<file path="config.mk">
export PLATFORM = ihp-sg13g2
export DESIGN_NAME = obstacle_mover
export DESIGN_NICKNAME = d
export VERILOG_FILES = /design/src/rtl/obstacle_mover.sv
export SDC_FILE = /design/constraint.sdc
export NUM_CORES = 1
export LEC_CHECK = 0
export ABC_CLOCK_PERIOD_IN_PS = 3200
export BUFFER_PORTS_ARGS = -buffer_cell sg13g2_buf_4
export CORE_MARGIN = 25
export CORE_UTILIZATION = 31
export DETAILED_ROUTE_END_ITERATION = 7
export HOLD_SLACK_MARGIN = 0.03
export PLACE_DENSITY_LB_ADDON = 0.08
export REMOVE_ABC_BUFFERS = 1
export SYNTH_ARGS = -nofsm -noshare
export SYNTH_HDL_FRONTEND = slang
export SYNTH_SLANG_ARGS = --single-unit
</file>
<file path="constraint.sdc">
create_clock -name clk -period 3.2 [get_ports clk]
set_clock_uncertainty 0.2 [all_clocks]
set_input_delay 0.32 -clock clk [delete_from_list [all_inputs] [get_ports clk]]
set_output_delay 0.32 -clock clk [all_outputs]
set_load 0.005 [all_outputs]
</file>
<file path="src/rtl/obstacle_mover.sv">
// Moves one road obstacle: spawns above the screen in a pseudo-random lane,
// scrolls it down once per frame at the player's speed, pulses passed on exit.
module obstacle_mover #(
    parameter int         START_Y        = -64,
    parameter int         SCREEN_BOTTOM  = 480,
    parameter int         LANE0_X        = 224,
    parameter int         LANE_STEP      = 64,
    parameter int         STEP_PER_SPEED = 2,
    parameter logic [7:0] LFSR_SEED      = 8'hA5
) (
    input  logic               clk,
    input  logic               resetN,
    input  logic               startOfFrame,
    input  logic               enable,
    input  logic [1:0]         speed,
    output logic signed [10:0] topLeftX,
    output logic signed [10:0] topLeftY,
    output logic               visible,
    output logic               passed
);

    localparam logic signed [10:0] Y0     = 11'(START_Y);
    localparam logic signed [10:0] X0     = 11'(LANE0_X);
    localparam logic signed [10:0] XSTEP  = 11'(LANE_STEP);
    localparam logic signed [10:0] BOTTOM = 11'(SCREEN_BOTTOM);

    typedef enum logic [1:0] {S_IDLE, S_SPAWN, S_MOVE, S_DONE} state_t;

    state_t             r_state, w_next;
    logic [7:0]         r_lfsr;
    logic               w_fb;
    logic [1:0]         w_lane;
    logic [2:0]         w_step3;
    logic signed [10:0] r_x, r_y;
    logic signed [10:0] w_inc, w_new_y, w_spawn_x, w_next_x, w_next_y;
    logic               r_visible, r_passed, w_pass;

    // Fibonacci LFSR, taps 8,6,5,4; free-running so lane choice depends on spawn time
    assign w_fb = r_lfsr[7] ^ r_lfsr[5] ^ r_lfsr[4] ^ r_lfsr[3];

    always_ff @(posedge clk or negedge resetN) begin
        if (!resetN) r_lfsr <= LFSR_SEED;
        else         r_lfsr <= {r_lfsr[6:0], w_fb};
    end

    assign w_lane    = (r_lfsr[1:0] == 2'd3) ? 2'd1 : r_lfsr[1:0];
    assign w_spawn_x = X0 + $signed({9'd0, w_lane}) * XSTEP;
    assign w_step3   = 3'(speed * STEP_PER_SPEED);
    assign w_inc     = $signed({8'd0, w_step3});
    assign w_new_y   = r_y + w_inc;

    always_ff @(posedge clk or negedge resetN) begin
        if (!resetN) r_state <= S_IDLE;
        else         r_state <= w_next;
    end

    always_comb begin
        w_next   = r_state;
        w_next_x = r_x;
        w_next_y = r_y;
        w_pass   = 1'b0;
        case (r_state)
            S_IDLE:  if (enable) w_next = S_SPAWN;
            S_SPAWN: begin
                w_next_y = Y0;
                w_next_x = w_spawn_x;
                w_next   = enable ? S_MOVE : S_IDLE;
            end
            S_MOVE: begin
                // abort takes priority over a simultaneous crossing frame
                if (!enable) begin
                    w_next = S_IDLE;
                end else if (startOfFrame) begin
                    w_next_y = w_new_y;
                    if (w_new_y >= BOTTOM) begin
                        w_next = S_DONE;
                        w_pass = 1'b1;
                    end
                end
            end
            S_DONE:  if (!enable) w_next = S_IDLE;
            default: w_next = S_IDLE;
        endcase
    end

    always_ff @(posedge clk or negedge resetN) begin
        if (!resetN) begin
            r_x       <= X0;
            r_y       <= Y0;
            r_visible <= 1'b0;
            r_passed  <= 1'b0;
        end else begin
            r_x       <= w_next_x;
            r_y       <= w_next_y;
            r_visible <= (w_next == S_MOVE);
            r_passed  <= w_pass;
        end
    end

    assign topLeftX = r_x;
    assign topLeftY = r_y;
    assign visible  = r_visible;
    assign passed   = r_passed;

endmodule

</file>
==> out/metrics.yaml, run 1 <==
yosysUniqueCellTypes: 28
fin_crit_sh_pct: 42.8
cap_viol_max_count: 0
synth_comb_area_leader: "simple AND/OR/NAND/NOR gates"
metal2_usage_pct: 7.48
synthTopCellsByArea: "dfrbpq_1, inv_1, a21o_1"
post_synth.cell_area_avg_um2: 16.9
whs_path_depth: 0
power_density_nw_per_um2: 242
cts.reportedPaths.clkPinSlew_ns: 0.05
die_w_um: 135
cts_sinks: 25
max_stage_delay_ns: 0.24
timing.fmax_ghz: 0.730
dr.pass1.iters: 4
syn_inst: 134
cp_data_arrival_time_ns: 1.26
period_minus_slack_ns: 1.37
comb_power_share_pct: 10.4
synth-compound-area-share_pct: 10.9
netlist_area_um2: 2260
clk_path_buf_depth: 2
worst_pin_slew_ns: 0.316
hold_class: "flop to flop"
design_area_um2: 2680
worstPathCellList: "nor2b_1, and2_1, buf_1, nand3_1, mux2_1"
yosys.area.top_type: "dfrbpq_1"
drv_fanout: 0
insertion_delay_ns: 0.20
use_metal3_pct: 6.18
netlist.area_leader.share_pct: 54.2
cts_root_buf: "buf_4"
leakagePower_uw: 0.284
areaGrowthSynthToFinish_pct: 18.5
drt_iter0_drc: 30
nNetsFinal: 171
ys.warnings.count: 1
core_area_um2: 7030
placed_cell_area_um2: 2560
grt_pass1_wl_um: 6570
totalWireLength_um: 4160
rsz0062_at_grt: "no"
hold_violations: 0
reg2reg_depth: 5
timing.critical_path.buf_inv: 1
path_class: "flop to flop"
maxSlewHeadroom_pct: 87.4
grt-busiest-layer: "Metal2"
status: "complete, no violations"
pwr-share-seq_pct: 69.2
cts_made_buffers: 5
cp.depth: 5
maxSlewViolCount: 0
gp_congestion: 0.502
finalSetupViolCount: 0
track_usage_pct: 3.39
yosys.area_share.simple_pct: 19.4
grt_max_degree: 9
postSynthRegisterBits: 25
layout-drive-gt1-share_pct: 16.9
switching_share_pct: 17.9
ctsHtreeMaxLevel: 2
yosysSeqAreaShare_pct: 54.2
p_switching_uw: 116
startpoint_type: "flop"
grt_remaining_overflow: 0
viasPerCell: 5.72
io_pins: 30
grt_pass1_vias: 1017
row_count: 22
numPortBuffers: 20
vdd_drop_max_v: 0.00182
routed-via-count: 950
slowest_stage: "dfrbpq_1"
wl_per_cell_um: 25.1
muxShareOfSynthArea_pct: 4.17
n_antenna_cell: 0
hpwl_um: 3340
power.internal_uw: 532
die_h_um: 135
antenna_found_initial: 0
path_delay_family: "simple AND/OR/NAND/NOR gates"
drc: 0
dieArea_um2: 18300
start_util_pct: 32.2
use_metal4_pct: 0
tritoncts: "done"
taps: 0
clkPwrFrac_pct: 20.4
synth_xor_area_share_pct: 2.57
path_max_fanout: 8
ant_nets: 0
end_kind: "flop"
fin_setup_tns_ns: 0
cp.required_ns: 3.09
-- layout by cell type (no fill, tap or decap), drive strengths merged, types with 3 or more instances in the layout --
cell type  count
nand2          8
mux2           5
dfrbpq        25
nor2b          3
inv           22
tielo          8
a22oi          4
buf           30
a21o           6
xnor2          3
and3           5
a21oi          6
nor3           6
o21ai          8
nand3          5
nor2           5
and2           3
-- state kept, by name, indices dropped and copies added (netlist names) --
signal / count
passed: 1
visible: 1
r_state: 2
topLeftY: 10
r_lfsr: 8
topLeftX: 3
-- synthesized netlist by cell type, drive strengths merged --
cell	instances
xnor2	3
and2	3
nor3	6
buf	10
or4	2
nand4	1
tiehi	1
mux2	5
tielo	1
nand3	5
a22oi	4
nand2	8
a21o	6
o21ai	8
nor2b	3
or3	2
and4	1
dfrbpq	25
and3	5
inv	19
xor2	1
nand2b	2
nand3b	2
a21oi	6
nor2	5
-- worst register-to-register path, stage delays in order, from the launching register on --
cell and delay, ns:
dfrbpq_1 0.24, nor2b_1 0.23, and2_1 0.15, buf_1 0.17, nand3_1 0.13, mux2_1 0.15
-- layer usage --
layer   up-vias  wire [um]
Metal5        -          0
Metal4        0         67
Metal3       10       2170
Metal2      426       1920
Metal1      514          -
-- layout make-up --
class                           count  area (um2)
Timing Repair Buffer               27         359
Clock buffer                        5        72.6
Multi-Input combinational cell     78         838
Clock inverter                      3        16.3
Inverter                           19         103
Fill cell                         453        4350
Sequential cell                    25        1220
Tie cell                            9        65.3
-- cell families after synthesis --
logic type	Yosys count
DFF	25
muxes	5
other	2
xor gates and xnor gates	4
and+or+nand+nor	45
AOI/OAI and AO/OA	24
buffers and inverters	29
-- power by group through the flow --
| stage | registers, uW | clock network [uW] | logic [uW] |
|---|---|---|---|
| floorplan | 452 | 0 | 29.9 |
| global placement | 454 | 0 | 69.1 |
| detailed placement | 455 | 0 | 68.6 |
| CTS | 449 | 138 | 69.4 |
| global route | 451 | 153 | 77.9 |
| finish | 449 | 133 | 67.5 |
-- metrics by stage --
step / setup slack (ns) / std cells / power (uW) / hold slack (ns) / utilization (%)
3_5_place_dp: 1.74 / 156 / 523 / 0.0127 / 36.4
4_1_cts: 1.83 / 166 / 656 / 0.0301 / 38.1
3_3_place_gp: 1.75 / 156 / 524 / 0.00761 / 36.4
6_report: 1.83 / 166 / 649 / 0.0236 / 38.1
2_1_floorplan: 1.91 / 131 / 482 / 0.000566 / -
5_1_grt: 1.72 / 166 / 681 / 0.0336 / 38.1
-- path summary, 6_finish.rpt --
path,slack [ns],from,to
worst min-delay path,0.02,r_lfsr[3],r_lfsr[4]
worst min register to register,0.02,r_lfsr[3],r_lfsr[4]
worst max register to register,1.83,r_state[1],topLeftY[4]
worst max-delay path,1.83,r_state[1],topLeftY[4]
max in group asynchronous,2.16,resetN,r_state[1]
min in group asynchronous,0.10,resetN,topLeftY[2]
-- repair_timing --
item	in CTS	in global routing
endpoints found under the hold margin	2	0
hold buffers	2	0
setup buffers	0	0
gates resized for setup	0	0
No activity file was read; power rests on OpenSTA's default activity.
==> run 2, diff against run 1 <==
--- a/config.mk
+++ b/config.mk
@@ -5,7 +5,7 @@
 export SDC_FILE = /design/constraint.sdc
 export NUM_CORES = 1
 export LEC_CHECK = 0
-export ABC_CLOCK_PERIOD_IN_PS = 3200
+export ABC_CLOCK_PERIOD_IN_PS = 1400
 export BUFFER_PORTS_ARGS = -buffer_cell sg13g2_buf_4
 export CORE_MARGIN = 25
 export CORE_UTILIZATION = 31
==> constraint.sdc (replaced) <==
create_clock -name clk -period 1.4 [get_ports clk]
set_clock_uncertainty 0.2 [all_clocks]
set_input_delay 0.14 -clock clk [delete_from_list [all_inputs] [get_ports clk]]
set_output_delay 0.14 -clock clk [all_outputs]
set_load 0.005 [all_outputs]
==> out/metrics.yaml, run 2 (synthesis results as in run 1) <==
wl_metal3_um: 2220
place_inst: 159
worst_pin_slew_ns: 0.249
tritoncts: "done"
grt_pass1_vias: 1045
path_class: "input pin to flop"
path_max_fanout: 7
endpoint: "topLeftY[6]"
rsz0062_at_grt: "no"
vdd_drop_max_v: 0.00622
finalSetupViolCount: 0
track_usage_pct: 3.44
die_w_um: 135
end_kind: "flop"
maxSlewHeadroom_pct: 90.1
r2r_slack_ns: 0.10
leakagePower_uw: 0.278
hold_violations: 0
fin_cells: 173
power.total_uw: 1490
viasPerCell: 5.71
fin_setup_tns_ns: 0
grt_max_degree: 9
layout-drive-gt1-share_pct: 16.8
nNetsFinal: 178
drt_iter0_drc: 26
largest_register_ffs: 10
hpwl_um: 3430
place_ws_ns: 0.0858
fin_crit_sh_pct: 94.5
layout_common_cells: "buf_4, dfrbpq_1, inv_1, buf_1"
timing.fmax_ghz: 0.756
startpoint_type: "input pin"
routed-via-count: 987
areaGrowthSynthToFinish_pct: 21.3
status: "complete, no violations"
grt_pass1_wl_um: 6740
ctsHtreeMaxLevel: 2
cp_data_arrival_time_ns: 1.20
totalWireLength_um: 4280
n_antenna_cell: 0
wl_metal4_um: 40
antenna_found_initial: 0
cts.reportedPaths.clkPinSlew_ns: 0.05
dr.pass1.iters: 4
hold_class: "flop to flop"
critPathLaunch: "enable"
die_h_um: 135
maxSlewViolCount: 0
reg2reg_depth: 4
dieArea_um2: 18300
wl_metal2_um: 2020
insertion_delay_ns: 0.20
cts_root_buf: "buf_4"
io_pins: 30
setup_ws_ns: 0.0767
holdCritStartpoint: "r_lfsr[6]"
slowest_stage: "dlygate4sd3_1"
cp.required_ns: 1.27
start_util_pct: 32.2
max_stage_delay_ns: 0.35
ant_nets: 0
numPortBuffers: 20
cts_made_buffers: 5
timing.rr.end: "topLeftY[10]"
taps: 0
drc: 0
cts_sinks: 25
drv_fanout: 0
clk_path_buf_depth: 2
cap_viol_max_count: 0
r2r_start: "topLeftY[1]"
row_count: 22
power_density_nw_per_um2: 543
period_minus_slack_ns: 1.32
grt_remaining_overflow: 0
gp_congestion: 0.498
core_area_um2: 7030
hold_ws_ns: 0.0307
worstPathCellList: "dlygate4sd3_1, buf_4, and2_1, and2_2, buf_1, a21oi_1, o21ai_1"
wl_per_cell_um: 24.7
run 2: metal layers:
metal,up-vias,GRT usage [%],share of wire [%]
Metal1,527,-,-
Metal2,448,7.46,47
Metal3,12,6.38,52
Metal4,0,0,0.93
Metal5,-,0,0
run 2: repair_timing:
action | CTS | global route
hold buffers | 3 | 0
resized for setup | 0 | 1
setup endpoints to repair | 0 | 4
setup buffers | 0 | 3
endpoints found under the hold margin | 8 | 0
run 2: final cells by class:
cell class,count,area (um2)
clock inverters,3,16.3
repair buffers,34,419
clock buffers,5,72.6
fillers,460,4280
inverters,19,103
flip-flops and latches,25,1220
tie cells,9,65.3
multi-input cells,78,840
run 2: how the worst min path moves through the flow:
stage | cells after the start | slack (ns) | end
global placement | 0 | 0.004 | r_lfsr[4]
global route | 1 | 0.05 | r_lfsr[3]
CTS | 4 | 0.03 | topLeftY[1]
detailed placement | 0 | 0.007 | r_lfsr[4]
finish | 1 | 0.03 | r_lfsr[7]
floorplan | 0 | 0.0006 | r_lfsr[4]
run 2: worst max-delay path: cells and delay by family:
| family | cells | cell delay (ns) |
|---|---|---|
| buf+inv | 3 | 0.57 |
| compound gates | 2 | 0.16 |
| simple gates | 2 | 0.31 |
run 2: per-stage QoR:
stage	instance area, um2	utilization [%]
2_1_floorplan	2230	-
3_3_place_gp	2580	36.7
3_5_place_dp	2580	36.7
4_1_cts	2720	38.7
5_1_grt	2740	39.0
6_report	2740	39.0
run 2: power breakdown:
| part | switching, uW | internal [uW] | total (uW) |
|---|---|---|---|
| clock network | 160 | 139 | 298 |
| registers | 27.0 | 1000 | 1030 |
| logic | 78.9 | 83.7 | 163 |
